**src/rtl/battleship_game_core.sv**
```systemverilog
// battleship_game_core: board, cursor, placement, turn sequencing, PC opponent
// and turn timer for the Battleship VGA lab. Boards are read by the renderer
// through the rd_* port; the PC board read hides unsunk ships.
// Optional build macro: CURSOR_WRAP_EN (cursor wraps at board edges instead of
// saturating).
//
// state       | meaning
// DECIDE      | waiting for confirm to latch the clamped ship count
// PLACE       | player places ships with cursor + action
// PC_PLACE    | PC drops its ships at LFSR-seeded probe positions
// PLAYER_TURN | player fires at the PC board, turn timer running
// PC_TURN     | PC scans from an LFSR probe to the first unshot cell, fires
// WIN         | all PC ships sunk; boards frozen until confirm
// LOSE        | all player ships sunk; boards frozen until confirm
module battleship_game_core #(
   parameter int BOARD_N    = 5,
   parameter int MAX_SHIPS  = 5,
   parameter int TURN_TICKS = 10,
   parameter int IDX_W      = $clog2(BOARD_N),
   parameter int CNT_W      = $clog2(MAX_SHIPS+1)
) (
   input  logic                              clk,
   input  logic                              rst,
   input  logic                              btn_up,
   input  logic                              btn_down,
   input  logic                              btn_left,
   input  logic                              btn_right,
   input  logic                              btn_action,
   input  logic                              confirm,
   input  logic [CNT_W-1:0]                  ships_req,
   input  logic                              tick,
   input  logic [IDX_W-1:0]                  rd_i,
   input  logic [IDX_W-1:0]                  rd_j,
   output logic [1:0]                        rd_player_cell,
   output logic [1:0]                        rd_pc_cell,
   output logic [IDX_W-1:0]                  cur_i,
   output logic [IDX_W-1:0]                  cur_j,
   output logic [2:0]                        state,
   output logic [CNT_W-1:0]                  ships_target,
   output logic [CNT_W-1:0]                  player_left,
   output logic [CNT_W-1:0]                  pc_left,
   output logic [$clog2(TURN_TICKS+1)-1:0]   time_left,
   output logic                              victory,
   output logic                              defeat
);

   localparam int CELLS = BOARD_N * BOARD_N;
   localparam int PW    = $clog2(CELLS);
   localparam int TW    = $clog2(TURN_TICKS+1);

   localparam logic [PW-1:0]    N_P     = PW'(BOARD_N);
   localparam logic [PW-1:0]    LAST_P  = PW'(CELLS-1);
   localparam logic [IDX_W-1:0] IDX_MAX = IDX_W'(BOARD_N-1);
   localparam logic [15:0]      CELLS16 = 16'(CELLS);
   localparam logic [CNT_W-1:0] MAX_C   = CNT_W'(MAX_SHIPS);
   localparam logic [CNT_W-1:0] ONE_C   = CNT_W'(1);
   localparam logic [TW-1:0]    TT      = TW'(TURN_TICKS);

   localparam logic [1:0] C_EMPTY = 2'd0;
   localparam logic [1:0] C_SHIP  = 2'd1;
   localparam logic [1:0] C_MISS  = 2'd2;
   localparam logic [1:0] C_HIT   = 2'd3;

   typedef enum logic [2:0] {
      S_DECIDE   = 3'd0,
      S_PLACE    = 3'd1,
      S_PC_PLACE = 3'd2,
      S_PLAYER   = 3'd3,
      S_PC_TURN  = 3'd4,
      S_WIN      = 3'd5,
      S_LOSE     = 3'd6
   } state_t;

   state_t st, st_n;

   logic [1:0]       player_board [CELLS];
   logic [1:0]       pc_board     [CELLS];
   logic [15:0]      lfsr, lfsr_n;
   logic [PW-1:0]    probe, probe_next, lfsr_mod, cur_idx, rd_idx;
   logic [5:0]       btn_now, btn_prev, btn_edge;
   logic             up_e, down_e, left_e, right_e, act_e, conf_e;
   logic [IDX_W-1:0] ci_n, cj_n;
   logic [1:0]       player_at_cur, pc_at_cur, player_at_probe, pc_at_probe;
   logic [1:0]       pc_raw;
   logic             rd_in_range;
   logic [CNT_W-1:0] clamped;
   logic             decide_go, place_wr, pcplace_wr, probe_load, probe_step;
   logic             shot, tick_dec, time_reload, pc_fire, clear_all, cursor_en;

   function automatic logic [PW-1:0] cell_idx(input logic [IDX_W-1:0] i,
                                              input logic [IDX_W-1:0] j);
      return PW'(i) * N_P + PW'(j);
   endfunction

   function automatic logic [IDX_W-1:0] idx_dec(input logic [IDX_W-1:0] v);
`ifdef CURSOR_WRAP_EN
      return (v == '0) ? IDX_MAX : v - IDX_W'(1);
`else
      return (v == '0) ? '0 : v - IDX_W'(1);
`endif
   endfunction

   function automatic logic [IDX_W-1:0] idx_inc(input logic [IDX_W-1:0] v);
`ifdef CURSOR_WRAP_EN
      return (v == IDX_MAX) ? '0 : v + IDX_W'(1);
`else
      return (v == IDX_MAX) ? IDX_MAX : v + IDX_W'(1);
`endif
   endfunction

   assign btn_now = {confirm, btn_action, btn_right, btn_left, btn_down, btn_up};
   assign up_e    = btn_edge[0];
   assign down_e  = btn_edge[1];
   assign left_e  = btn_edge[2];
   assign right_e = btn_edge[3];
   assign act_e   = btn_edge[4];
   assign conf_e  = btn_edge[5];

   assign lfsr_n     = {1'b0, lfsr[15:1]} ^ (lfsr[0] ? 16'hB400 : 16'h0000);
   assign lfsr_mod   = PW'(lfsr % CELLS16);
   assign probe_next = (probe == LAST_P) ? '0 : probe + PW'(1);

   assign cur_idx         = cell_idx(cur_i, cur_j);
   assign player_at_cur   = player_board[cur_idx];
   assign pc_at_cur       = pc_board[cur_idx];
   assign player_at_probe = player_board[probe];
   assign pc_at_probe     = pc_board[probe];

   assign clamped = (ships_req == '0)   ? ONE_C :
                    (ships_req > MAX_C) ? MAX_C : ships_req;

   assign state   = st;
   assign victory = (st == S_WIN);
   assign defeat  = (st == S_LOSE);

   // Renderer read port; out-of-board addresses read as EMPTY, PC ships hidden.
   always_comb begin
      rd_in_range    = (rd_i <= IDX_MAX) && (rd_j <= IDX_MAX);
      rd_idx         = cell_idx(rd_i, rd_j);
      rd_player_cell = C_EMPTY;
      pc_raw         = C_EMPTY;
      if (rd_in_range) begin
         rd_player_cell = player_board[rd_idx];
         pc_raw         = pc_board[rd_idx];
      end
      rd_pc_cell = (pc_raw == C_SHIP) ? C_EMPTY : pc_raw;
   end

   // Next cursor position: up beats down, left beats right, axes independent.
   always_comb begin
      ci_n = cur_i;
      cj_n = cur_j;
      if (up_e)         ci_n = idx_dec(cur_i);
      else if (down_e)  ci_n = idx_inc(cur_i);
      if (left_e)       cj_n = idx_dec(cur_j);
      else if (right_e) cj_n = idx_inc(cur_j);
   end

   // Next-state logic and datapath strobes.
   always_comb begin
      st_n        = st;
      decide_go   = 1'b0;
      place_wr    = 1'b0;
      pcplace_wr  = 1'b0;
      probe_load  = 1'b0;
      probe_step  = 1'b0;
      shot        = 1'b0;
      tick_dec    = 1'b0;
      time_reload = 1'b0;
      pc_fire     = 1'b0;
      clear_all   = 1'b0;
      cursor_en   = 1'b0;
      unique case (st)
         S_DECIDE: begin
            if (conf_e) begin
               decide_go = 1'b1;
               st_n      = S_PLACE;
            end
         end
         S_PLACE: begin
            cursor_en = 1'b1;
            if (player_left == ships_target) begin
               st_n       = S_PC_PLACE;
               probe_load = 1'b1;
            end else if (act_e && player_at_cur == C_EMPTY) begin
               place_wr = 1'b1;
            end
         end
         S_PC_PLACE: begin
            if (pc_left == ships_target) begin
               st_n        = S_PLAYER;
               time_reload = 1'b1;
            end else if (pc_at_probe == C_EMPTY) begin
               pcplace_wr = 1'b1;
            end else begin
               probe_step = 1'b1;
            end
         end
         S_PLAYER: begin
            cursor_en = 1'b1;
            // A valid shot takes priority over a coincident final tick.
            if (act_e && !pc_at_cur[1]) begin
               shot       = 1'b1;
               probe_load = 1'b1;
               st_n       = (pc_at_cur == C_SHIP && pc_left == ONE_C) ? S_WIN : S_PC_TURN;
            end else if (tick && time_left != '0) begin
               tick_dec = 1'b1;
               if (time_left == TW'(1)) begin
                  st_n       = S_PC_TURN;
                  probe_load = 1'b1;
               end
            end
         end
         S_PC_TURN: begin
            if (!player_at_probe[1]) begin
               pc_fire     = 1'b1;
               time_reload = 1'b1;
               st_n        = (player_at_probe == C_SHIP && player_left == ONE_C) ? S_LOSE : S_PLAYER;
            end else begin
               probe_step = 1'b1;
            end
         end
         S_WIN, S_LOSE: begin
            if (conf_e) begin
               clear_all = 1'b1;
               st_n      = S_DECIDE;
            end
         end
         default: st_n = S_DECIDE;
      endcase
   end

   // State register.
   always_ff @(posedge clk) begin
      if (rst) st <= S_DECIDE;
      else     st <= st_n;
   end

   // Free-running LFSR and button edge registers.
   always_ff @(posedge clk) begin
      if (rst) begin
         lfsr     <= 16'hACE1;
         btn_prev <= '0;
         btn_edge <= '0;
      end else begin
         lfsr     <= lfsr_n;
         btn_prev <= btn_now;
         btn_edge <= btn_now & ~btn_prev;
      end
   end

   // Boards, counters, cursor, probe and turn timer.
   always_ff @(posedge clk) begin
      if (rst || clear_all) begin
         for (int k = 0; k < CELLS; k++) begin
            player_board[k] <= C_EMPTY;
            pc_board[k]     <= C_EMPTY;
         end
         cur_i        <= '0;
         cur_j        <= '0;
         probe        <= '0;
         ships_target <= '0;
         player_left  <= '0;
         pc_left      <= '0;
         time_left    <= '0;
      end else begin
         if (cursor_en) begin
            cur_i <= ci_n;
            cur_j <= cj_n;
         end
         if (decide_go) begin
            ships_target <= clamped;
            player_left  <= '0;
         end
         if (place_wr) begin
            player_board[cur_idx] <= C_SHIP;
            player_left           <= player_left + ONE_C;
         end
         if (pcplace_wr) begin
            pc_board[probe] <= C_SHIP;
            pc_left         <= pc_left + ONE_C;
         end
         if (probe_load || pcplace_wr) probe <= lfsr_mod;
         else if (probe_step)          probe <= probe_next;
         if (shot) begin
            pc_board[cur_idx] <= (pc_at_cur == C_SHIP) ? C_HIT : C_MISS;
            if (pc_at_cur == C_SHIP) pc_left <= pc_left - ONE_C;
         end
         if (pc_fire) begin
            player_board[probe] <= (player_at_probe == C_SHIP) ? C_HIT : C_MISS;
            if (player_at_probe == C_SHIP) player_left <= player_left - ONE_C;
         end
         if (time_reload)   time_left <= TT;
         else if (tick_dec) time_left <= time_left - TW'(1);
      end
   end

endmodule

```
**config.mk**
```make
export PLATFORM = asap7
export DESIGN_NAME = battleship_game_core
export DESIGN_NICKNAME = d
export VERILOG_FILES = /design/src/rtl/battleship_game_core.sv
export SDC_FILE = /design/constraint.sdc
export NUM_CORES = 1
export LEC_CHECK = 0
export BUFFER_PORTS_ARGS = -buffer_cell BUFx3_ASAP7_75t_R
export CORE_AREA = 1 1 22.3 22.5
export CORNER = WC
export CTS_CLUSTER_SIZE = 28
export DETAILED_ROUTE_END_ITERATION = 12
export DIE_AREA = 0 0 23.3 23.5
export GPL_ROUTABILITY_DRIVEN = 0
export GPL_TIMING_DRIVEN = 1
export MAX_ROUTING_LAYER = M5
export PLACE_DENSITY_LB_ADDON = 0.3
export SLEW_MARGIN = 20
export SYNTH_ARGS = -nofsm -noshare
export SYNTH_HDL_FRONTEND = slang
export SYNTH_SLANG_ARGS = --single-unit
```
**constraint.sdc**
```tcl
# times in ps, capacitances in fF
create_clock -name clk -period 1790 [get_ports clk]
set_input_delay 358 -clock clk [delete_from_list [all_inputs] [get_ports clk]]
set_output_delay 358 -clock clk [all_outputs]
set_load 3 [all_outputs]
```
-- Word-level counts from Yosys, hierarchy flattened
Memories as Yosys holds them, arrays and structs flattened. A register that Yosys moved wholly into a read port is not among the register bits.
Cells that the tools add are included.
- mux-type cells: 97
- divide/modulo/power cells: 1
- bitwise gates (word level): 3
- reductions and logical operators: 30
- shift operators: 0
- $mul: 2
- equal/unequal tests: 24
- add/sub/neg operators: 12
- $lt $le $gt $ge: 3
- operator list (cell ; count):
    $mux 3 ; 26
    $mux 5 ; 11
    $mux 1 ; 46
    $pmux 3 s6 ; 1
    $mod 16x5->16 const B ; 1
    $mux 16 ; 1
    $xor 15x16->16 ; 1
    $eq 3x3->1 const B ; 5
    $mux 2 ; 7
    $reduce_or 2->1 ; 7
    $add 3x1->3 const B ; 4
    $logic_not 3->1 ; 4
    $sub 3x1->3 const B ; 4
    $add 5x3->5 ; 2
    $mul 3x3->5 const B ; 2
    $ne 2x2->1 const B ; 5
    $eq 3x1->1 const B ; 3
    $mux 4 ; 2
    $reduce_bool 2->1 ; 4
    $reduce_and 7->1 ; 1
    $and 6x6->6 ; 1
    $eq 2x1->1 const B ; 3
    $eq 3x2->1 const B ; 2
    $eq 3x3->1 ; 2
    15 further kinds ; 27
- output and inout port bits: 28
- ROM bits: 0
- memories kept: 2
- latch bits: 0
- RAM bits: 100
- register bits after elaboration: 55
- word-level logic and storage cells: 186
- input port bits: 18
- memories (name ; depth ; bits a word ; rd ports ; clocked after memory_dff ; write ports ; RTL line ; source):
    pc_board ; 25 ; 2 ; 3 ; 1 ; 25 ; 77 ; logic [1:0] pc_board [CELLS];
    player_board ; 25 ; 2 ; 3 ; 1 ; 25 ; 76 ; logic [1:0] player_board [CELLS];

-- Logic depth before layout (Yosys ltp)
Gate-level depths: netlist of run 1.
An unclocked memory read counts as a cell.
- word-level depth: 14
- depth in mapped cells: 32
- gate-level depth less buffers: 28

-- Least setup slack after synthesis of run 1
Ideal clock, no wire load.
- kind: register -> register
- from: reg lfsr[15]
- to: reg (tool-made name)
- arrival: 1661.6 ps
- buffers on the path: 3
- period minus slack after synthesis: 1688.8 ps
- slack: 101.2 ps
- required time: 1762.8 ps
- setup time: 27.2 ps
- cell stages (with the launch flop): 32
- cells stage by stage: DFFHQNx1 -> BUFx3 -> NOR2x1 -> OA211x2 -> OA22x2 -> AO21x1 -> OR3x1 -> AO21x1 -> AO32x1 -> AO21x1 -> OA31x2 -> AOI221x1 -> AOI211x1 -> OA211x2 -> XNOR2x1 -> AND4x2 -> OR2x2 -> BUFx6f -> AOI21x1 -> XNOR2x2 -> OR3x1 -> AO22x1 -> OR4x1 -> AO21x1 -> AO221x2 -> AO21x2 -> AOI221x1 -> AO21x1 -> AND4x1 -> AO21x1 -> OA211x2 -> BUFx6f
- RTL lines (element ; RTL line ; source):
    from (decl) ; 78 ; logic [15:0] lfsr, lfsr_n;
    from (signal assigned) ; 246 ; lfsr <= lfsr_n;

-- Worst setup path in the final report of run 1
- from: reg lfsr[12]
- to: reg probe[0]
- word-level cells in the longest chain between the ends: 2
- ends and longest elaborated chain (element ; RTL line ; source):
    $mod 16x5->16 ; 120 ; assign lfsr_mod = PW'(lfsr % CELLS16);
    $mux 5 ; 283 ; if (probe_load || pcplace_wr) probe <= lfsr_mod;
    to (signal assigned) ; 283 ;
    to (signal assigned) ; 284 ; else if (probe_step) probe <= probe_next;
    to (decl) ; 79 ; logic [PW-1:0] probe, probe_next, lfsr_mod, cur_idx, rd_idx;
No other way between the ends.
A chain may end at the register's enable or synchronous reset.

==> results of run 1 <==
-- worst paths after layout --
check	from	cells after the start	slack [ps]	endpoint
setup / recovery	lfsr[12]$_SDFF_PP0_	30	45	probe[0]$_SDFFE_PP0P_
hold / removal	btn_prev[2]$_SDFF_PP0_	1	75	btn_edge[2]$_SDFF_PP0_
setup reg to reg	lfsr[12]$_SDFF_PP0_	30	45	probe[0]$_SDFFE_PP0P_
hold reg to reg	btn_prev[2]$_SDFF_PP0_	1	75	btn_edge[2]$_SDFF_PP0_
-- placed cells by master (no fill, tap or decap), types with 7 or more instances in the layout --
cell,count
AOI211x1,13
BUFx16f,16
INVx1,161
NAND3x1,12
OR2x2,34
AO21x1,180
AND2x2,101
BUFx3,53
NOR2x1,61
OA211x2,141
NOR3x1,7
NAND2x1,196
AOI21x1,31
OR4x1,50
AO221x1,10
AO31x2,7
XNOR2x2,34
DFFHQNx1,184
XOR2x2,16
AND3x1,226
OA21x2,59
OR3x1,176
BUFx2,41
OAI21x1,50
AND4x1,33
-- sequential cells by signal, summed over array words and instances, names as in the netlist, named ones only --
signal and cells:
btn_edge 6, btn_prev 6, cur_i 3, cur_j 3, lfsr 16, pc_board 64
pc_left 3, player_board 64, player_left 3, probe 5, ships_target 3, state 3
time_left 4
-- where the power goes --
group / leakage (nW) / switching, W / internal, W
clock: 170 / 0.0000423 / 0.0000704
sequential: 502 / 0.0000122 / 0.000107
combinational: 2450 / 0.000302 / 0.000277
total: 3120 / 0.000356 / 0.000455
-- metrics by stage --
| step | setup TNS (ps) | setup slack [ps] |
|---|---|---|
| after detailed placement | 0 | 20.9 |
| after floorplan | 0 | 101 |
| after CTS | 0 | 12.2 |
| after global routing | -9.17 | -4.25 |
| after global placement | 0 | 51.4 |
| final | 0 | 45.4 |
-- per-layer routing --
layer	global-route usage [%]	routed length [um]	up-vias
M7	-	0	-
M6	-	0	0
M5	1.64	73	0
M4	4.03	775	97
M3	24.5	2740	1384
M2	28.6	2040	9860
M1	-	-	6957
-- what timing repair did --
item | 4_1_cts | 5_1_grt
endpoints found under the setup margin | 0 | 10
setup buffers | 0 | 15
resized for setup | 0 | 3
endpoints found under the hold margin | 0 | 0
-- final cells by class --
type / instances / area share, %
sequential: 188 / 23.4
timing repair buffer: 99 / 3.59
tap: 158 / 1.97
clock buffer: 25 / 3.11
inverter: 164 / 3.08
clock inverter: 7 / 0.560
multi-input combinational: 1489 / 64.2
-- logic make-up after synthesis --
kind of cell,share of synthesized area (%)
buffers and inverters,8.49
XOR/XNOR,3.65
AND/OR/NAND/NOR,36.7
flip-flops,24.4
adder cells (fa/ha/maj),0.423
AO/OA/AOI/OAI,26.2
==> qor.csv, run 1 <==
metric;value;unit
period_share;97.5;%
critPathBufInv;2;
cts_tree;built;
yosysMostFrequentCell;AND3x1;
cp-end-kind;flip-flop;
cp.arrival;1838;ps
irDropWorstVdd;2.71;mV
async_flop_share;0;%
synth_area_leaders;DFFHQNx1, AND3x1, NAND2x1, OA211x2, AO21x1;
fillers;2364;
fin_util;51.7;%
path_clk_slew;21;ps
avgViaCountPerCell;8.59;
hold_ws;75.3;ps
grt_first_pass_wirelength;8510;um
drv_slew;0;
ctsHoldBuffers;0;
skew;9.76;ps
cpMostUsedCell;OR4x1;
hold_path.class;flip-flop to flip-flop;
required;1884;ps
synth_area_leader_cell;DFFHQNx1;
place_inst;2081;
io_buffers;45;
ys.flop_type;DFFHQNx1;
seq_area_frac_synth;24.4;%
initial_core_util;49.5;%
netlist.area_leader.share;24.4;%
core_area;453;sq um
dieArea;548;sq um
synthToLayoutAreaGrowth;4.41;%
p_leak;3120;nW
outcome;finished clean;
grt_max_degree;48;
clockBufferDepth;2;
grt_overflow;0;
drt_wl_total;5630;um
track_usage;15.7;%
post_dp_cell_area;224;sq um
worst_path_dominant_cell_family;compound AO/OA/AOI/OAI gates;
drv_cap;0;
via_count;18300;
yosysWarningCount;1;
relSlewSlack;22.5;%
syn_nets;2017;
cts_made_buffers;17;
setup_violations;0;
num_antenna_cells;0;
drive_above_1_share;28.0;%
cts_root_buf;BUFx8;
wl_per_cell;2.64;um
synth.top_cells.by_count;AND3x1, NAND2x1, DFFHQNx1, AO21x1, OR3x1;
fin_total_pwr;0.000814;W
detailed_place_hpwl;3830;um
worstSetupPathType;flip-flop to flip-flop;
slowest_delay;99;ps
rows;79;
ys_seq_elements;188;
min_period;1745;ps
initialDrtViolationCount;549;
finalHoldViolCount;0;
cts_max_level;4;
cp_slowest_cell;DFFHQNx1;
tightest_slew;248;ps
multi_input_area;150;sq um
start_kind;flip-flop;
io_pins;46;
synthesis.area;224;sq um
die_y;23.5;um
path_max_fanout;8;
instances_no_fill;2130;
first_pass_iters;4;
final_area;234;sq um
syn-mean-instance-area;0.112;sq um
seqCellArea;54.9;sq um
insertion_delay;119;ps
nNetsFinal;1981;
cts.sinks;188;
power.density;3480;nW/um^2
synthDistinctLibCells;46;
final_antenna_net_count;0;
drc;0;
first_global_vias;16400;
fp.dieW;23.3;um
fmax;0.573;GHz
synth_cells;1995;
Note: power is estimated with default switching activity, not from simulation.
==> run 2, diff against run 1 <==
--- a/config.mk
+++ b/config.mk
@@ -15,6 +15,7 @@
 export GPL_TIMING_DRIVEN = 1
 export MAX_ROUTING_LAYER = M5
 export PLACE_DENSITY_LB_ADDON = 0.3
+export REMOVE_ABC_BUFFERS = 1
 export SLEW_MARGIN = 20
 export SYNTH_ARGS = -nofsm -noshare
 export SYNTH_HDL_FRONTEND = slang
==> run 2 against run 1 <==
  * Register-to-register slack improved by 8 ps
  * Die area unchanged
  * Clock power decreased by 4%
  * Largest cell class unchanged
  * Utilization increased by 0.074 points
  * Cell area increased by 0.14%
  * Fmax increased by 0.45%
  * Worst hold slack got worse by 0.19 ps
  * Count of clock-buffer cells in the layout decreased by 5
  * Critical path type unchanged
  * First-iteration DRC count decreased by 16%
  * Critical path depth decreased by 2
  * Non-clock buffer count increased by 2
  * Sequential power about the same
==> qor.csv, run 2 (same netlist as run 1, synthesis figures left out) <==
metric;value;unit;change
initial_core_util;49.5;%;unchanged
cts_tree;built;;
final_antenna_net_count;0;;unchanged
drc;0;;unchanged
fin_tns_setup;0;ps;unchanged
first_pass_iters;4;;unchanged
irDropWorstVdd;4.67;mV;+72%
start_kind;flip-flop;;
hold_ws;75.1;ps;-0.194 ps
initialDrtViolationCount;463;;-16%
slowest_delay;111;ps;+13 ps
min_from;btn_prev[1]$_SDFF_PP0_;;
dieArea;548;sq um;unchanged
die_y;23.5;um;unchanged
path_max_fanout;8;;unchanged
p_leak;3120;nW;-0.10%
fin_util;51.8;%;+0.074 points
power.density;3440;nW/um^2;-1.0%
tightest_slew;242;ps;-6.14 ps
clockBufferDepth;2;;unchanged
min_path_cells;1;;unchanged
cp_slowest_cell;DFFHQNx1;;
worstSetupPathType;flip-flop to flip-flop;;
avgViaCountPerCell;8.69;;+1.2%
wl_per_cell;2.70;um;+2.2%
drt_wl_total;5760;um;+2.3%
relSlewSlack;24.4;%;+1.9 points
cp-end-kind;flip-flop;;
grt_max_degree;67;;+40%
cts.sinks;188;;unchanged
track_usage;16.2;%;+0.50 points
synthToLayoutAreaGrowth;4.56;%;
detailed_place_hpwl;3870;um;+1.2%
min_period;1737;ps;-7.77 ps
drv_slew;0;;unchanged
outcome;finished clean;;
first_global_vias;16300;;-0.92%
drv_cap;0;;unchanged
rows;79;;unchanged
insertion_delay;122;ps;+3 ps
required;1882;ps;about the same
grt_first_pass_wirelength;8670;um;+1.9%
setup_violations;0;;unchanged
hold_path.class;flip-flop to flip-flop;;
final_cell_mix;AND3x1, NAND2x1, DFFHQNx1;;
core_area;453;sq um;unchanged
num_antenna_cells;0;;unchanged
nNetsFinal;1983;;+0.10%
drive_above_1_share;28.1;%;+0.12 points
finalHoldViolCount;0;;unchanged
cts_max_level;4;;unchanged
rrSetupSlack;53;ps;+8 ps
ff2ff_path_depth;28;;-6.7%
io_pins;46;;unchanged
skew;10.7;ps;+0.894 ps
cp.arrival;1829;ps;-9 ps
cpMostUsedCell;AO21x1;;
hold_end;btn_edge[1]$_SDFF_PP0_;;
cts_made_buffers;17;;unchanged
fillers;2384;;+0.85%
grt_overflow;0;;unchanged
fp.dieW;23.3;um;unchanged
via_count;18500;;+1.3%
fmax;0.576;GHz;+0.45%
io_buffers;45;;unchanged
r2r-start;lfsr[11]$_SDFF_PP1_;;
cts_root_buf;BUFx8;;
path_clk_slew;23;ps;+2 ps
period_share;97.0;%;-0.43 points
top_regs;pc_board: 64 flops, player_board: 64 flops, lfsr: 16 flops;;
layout_commonest_cell;AND3x1;;
-- run 2: final cells by class --
| type | instances | area (sq um) | share of cell area, % |
|---|---|---|---|
| Multi-Input combinational cell | 1489 | 150 | 64.2 |
| Sequential cell | 188 | 54.9 | 23.4 |
| Timing Repair Buffer | 101 | 8.62 | 3.68 |
| Inverter | 164 | 7.19 | 3.07 |
| Clock buffer | 20 | 6.15 | 2.62 |
| Tap cell | 158 | 4.61 | 1.97 |
| Clock inverter | 12 | 2.57 | 1.09 |
-- run 2: what timing repair did --
| action | 4_1_cts | 5_1_grt |
|---|---|---|
| hold buffers | 0 | 0 |
| endpoints found under the setup margin | 0 | 10 |
| resized for setup | 0 | 6 |
| setup buffers | 0 | 10 |
-- run 2: worst max-delay path by stage --
stage | from | end | depth (start not counted)
2_1_floorplan | lfsr[15]$_SDFF_PP1_ | flip-flop | 28
3_3_place_gp | lfsr[14]$_SDFF_PP0_ | probe[1]$_SDFFE_PP0P_ | 29
3_5_place_dp | lfsr[14]$_SDFF_PP0_ | probe[1]$_SDFFE_PP0P_ | 29
4_1_cts | lfsr[14]$_SDFF_PP0_ | flip-flop | 29
5_1_grt | lfsr[10]$_SDFF_PP1_ | flip-flop | 29
6_report | lfsr[11]$_SDFF_PP1_ | flip-flop | 28
-- run 2: through the flow --
stage / instances / area, sq um / total power (W) / worst slack (ps)
global route: 2132 / 234 / 0.000833 / -2.83
detailed placement: 2086 / 224 / 0.000688 / 31.7
CTS: 2118 / 233 / 0.000797 / 18.2
finish: 2132 / 234 / 0.000807 / 53.2
floorplan: 1841 / 212 / 0.000628 / 73.3
global placement: 2082 / 224 / 0.000682 / 60.3
-- run 2: critical path: cells and delay by family, from the launching register on --
kind             cells  cell delay (ps)
AND/OR/NAND/NOR      9              520
AO/OA/AOI/OAI       17              944
flip-flops           1              111
XOR/XNOR             2              124
-- run 2: where the power goes --
group	leakage, nW	switching, W	internal, W	total [W]
sequential	503	0.0000103	0.000107	0.000118
clock	159	0.0000463	0.0000622	0.000109
combinational	2450	0.000303	0.000275	0.000581
-- run 2: metal layers --
layer	track usage, %	wire [um]
M7	-	0
M6	-	0
M5	3.11	159
M4	2.48	631
M3	27.0	3000
M2	27.7	1970
==> run 3, diff against run 2 <==
--- a/config.mk
+++ b/config.mk
@@ -15,6 +15,7 @@
 export GPL_TIMING_DRIVEN = 1
 export MAX_ROUTING_LAYER = M5
 export PLACE_DENSITY_LB_ADDON = 0.3
+export RECOVER_POWER = 25
 export REMOVE_ABC_BUFFERS = 1
 export SLEW_MARGIN = 20
 export SYNTH_ARGS = -nofsm -noshare
==> constraint.sdc (replaced) <==
# times in ps, capacitances in fF
create_clock -name clk -period 2200 [get_ports clk]
set_input_delay 440 -clock clk [delete_from_list [all_inputs] [get_ports clk]]
set_output_delay 440 -clock clk [all_outputs]
set_load 3 [all_outputs]
==> run 3 against run 2 <==
  * The flow now finishes with violations (max-slew violations)
  * Non-clock buffer count shrank 18
  * First-iteration DRC count grew 15%
  * Clock skew grew 0.14 ps
  * Routed wire length shrank 0.82%
  * Final cell count shrank 0.84%
  * Worst hold slack lost 5.5 ps
  * Via count grew 0.52%
  * Sequential share of layout area is essentially flat
  * Cell area is essentially flat
  * Count of clock-buffer cells in the layout shrank 1
  * Sequential power shrank 18%
  * Highest routed layer unchanged
==> qor.csv, run 3 (same netlist as run 1, synthesis figures left out) <==
metric;value;unit;change
final_antenna_net_count;0;;unchanged
grt_overflow;0;;unchanged
cts_resized;0;;unchanged
first_pass_iters;4;;unchanged
path_clk_slew;23;ps;about the same
min_path_cells;1;;unchanged
skew;10.8;ps;+0.141 ps
outcome;finished with violations;;
layout_commonest_cell;AND3x1;;
synthToLayoutAreaGrowth;4.55;%;about the same
r2r-start;lfsr[15]$_SDFF_PP1_;;
drc;0;;unchanged
ctsHoldBuffers;0;;unchanged
tightest_slew;429;ps;+187 ps
grt_first_pass_wirelength;8670;um;about the same
start_kind;flip-flop;;
dieArea;548;sq um;unchanged
insertion_delay;124;ps;+2 ps
cts_max_level;4;;unchanged
cp.arrival;1952;ps;+123 ps
rows;79;;unchanged
required;2293;ps;+411 ps
cts_tree;built;;
r2r-end;probe[1]$_SDFFE_PP0P_;;
via_count;18600;;+0.52%
fillers;2364;;-0.84%
route.m3.wl;2980;um;-0.77%
power.density;2790;nW/um^2;-19%
ff2ff_path_depth;28;;unchanged
p_leak;3080;nW;-1.2%
detailed_place_hpwl;3820;um;-1.3%
min_from;btn_prev[2]$_SDFF_PP0_;;
hold_end;btn_edge[2]$_SDFF_PP0_;;
clockBufferDepth;2;;unchanged
fin_tns_setup;0;ps;unchanged
cp-end-kind;flip-flop;;
initialDrtViolationCount;531;;+15%
cts_made_buffers;17;;unchanged
nNetsFinal;1965;;-0.91%
drv_slew;34;;+34
fmax;0.538;GHz;-6.6%
drt_wl_total;5720;um;-0.82%
finalHoldViolCount;0;;unchanged
hold_path.class;flip-flop to flip-flop;;
avgViaCountPerCell;8.81;;+1.4%
cp_slowest_cell;DFFHQNx1;;
fin_total_pwr;0.000655;W;-19%
relSlewSlack;-34.1;%;-59 points
drive_above_1_share;27.1;%;-1.0 points
worst_path_dominant_cell_family;compound AO/OA/AOI/OAI gates;;
worstSetupPathType;flip-flop to flip-flop;;
track_usage;16.2;%;-0.071 points
m2Wirelength;2000;um;+1.3%
num_antenna_cells;0;;unchanged
rrSetupSlack;341;ps;+288 ps
violations;max-slew violations;;
path_max_fanout;14;;+6
io_buffers;45;;unchanged
post-cts-setup-buffer-count;0;;unchanged
slowest_delay;157;ps;+46 ps
critPathBufInv;1;;+1
initial_core_util;49.5;%;unchanged
fin_util;51.8;%;about the same
fp.dieW;23.3;um;unchanged
route.m4.wl;587;um;-7.0%
post_dp_cell_area;224;sq um;-0.36%
first_global_vias;16500;;+1.1%
wl_per_cell;2.70;um;about the same
cts_root_buf;BUFx8;;
final_cell_mix;AND3x1, NAND2x1, DFFHQNx1;;
setup_violations;0;;unchanged
core_area;453;sq um;unchanged
irDropWorstVdd;3.61;mV;-23%
final_area;234;sq um;about the same
min_period;1859;ps;+122 ps
top_regs;pc_board: 64 flops, player_board: 64 flops, lfsr: 16 flops;;
cts.sinks;188;;unchanged
die_y;23.5;um;unchanged
grt_setup_unrepaired;no;;
period_share;84.5;%;-13 points
io_pins;46;;unchanged
grt_max_degree;47;;-30%
drv_cap;0;;unchanged
==> run 3: cell types whose count changed in the layout (fill, tap and decap cells not counted), sizes merged <==
cell	before	now
BUF	121	102
CKINVDC	6	13
INV	170	164
==> run 3: how the worst max path moves through the flow <==
stage / start / to / slack (ps) / cells after the start
final: lfsr[15]$_SDFF_PP1_ / probe[1]$_SDFFE_PP0P_ / 341 / 28
after global placement: lfsr[15]$_SDFF_PP1_ / probe[1]$_SDFFE_PP0P_ / 410 / 28
after global routing: lfsr[15]$_SDFF_PP1_ / probe[1]$_SDFFE_PP0P_ / 294 / 28
after detailed placement: lfsr[15]$_SDFF_PP1_ / probe[1]$_SDFFE_PP0P_ / 371 / 28
after CTS: lfsr[15]$_SDFF_PP1_ / probe[1]$_SDFFE_PP0P_ / 361 / 28
after floorplan: lfsr[15]$_SDFF_PP1_ / flip-flop / 483 / 28
==> run 3: area by class of cell <==
| cell class | instances | area, sq um | share of cell area [%] |
|---|---|---|---|
| multi-input cells | 1489 | 150 | 64.2 |
| flip-flops and latches | 188 | 54.9 | 23.4 |
| repair buffers | 83 | 7.20 | 3.07 |
| inverters | 164 | 7.17 | 3.06 |
| clock buffers | 19 | 5.95 | 2.54 |
| well taps | 158 | 4.61 | 1.97 |
| clock inverters | 13 | 4.26 | 1.82 |
==> run 3: layer usage <==
| metal | track usage [%] | vias up | part of all wire [%] |
|---|---|---|---|
| M1 | - | 6925 | - |
| M7 | - | - | 0 |
| M6 | - | 0 | 0 |
| M4 | 2.01 | 163 | 10 |
| M3 | 27.2 | 1326 | 52 |
| M5 | 2.97 | 0 | 2.7 |
| M2 | 27.7 | 10200 | 35 |
==> run 3: report_power, final <==
part	leakage, nW	switching (W)	internal [W]
Sequential	499	0.00000962	0.0000869
Combinational	2420	0.000245	0.000220
Clock	163	0.0000402	0.0000504
Total	3080	0.000295	0.000357
==> run 3: stage by stage <==
stage	setup slack (ps)	hold WS, ps	std cells
detailed placement	371	75.7	2076
finish	341	69.6	2114
global placement	410	74.6	2072
floorplan	483	74.2	1841
global route	294	73.1	2114
CTS	361	69.9	2108
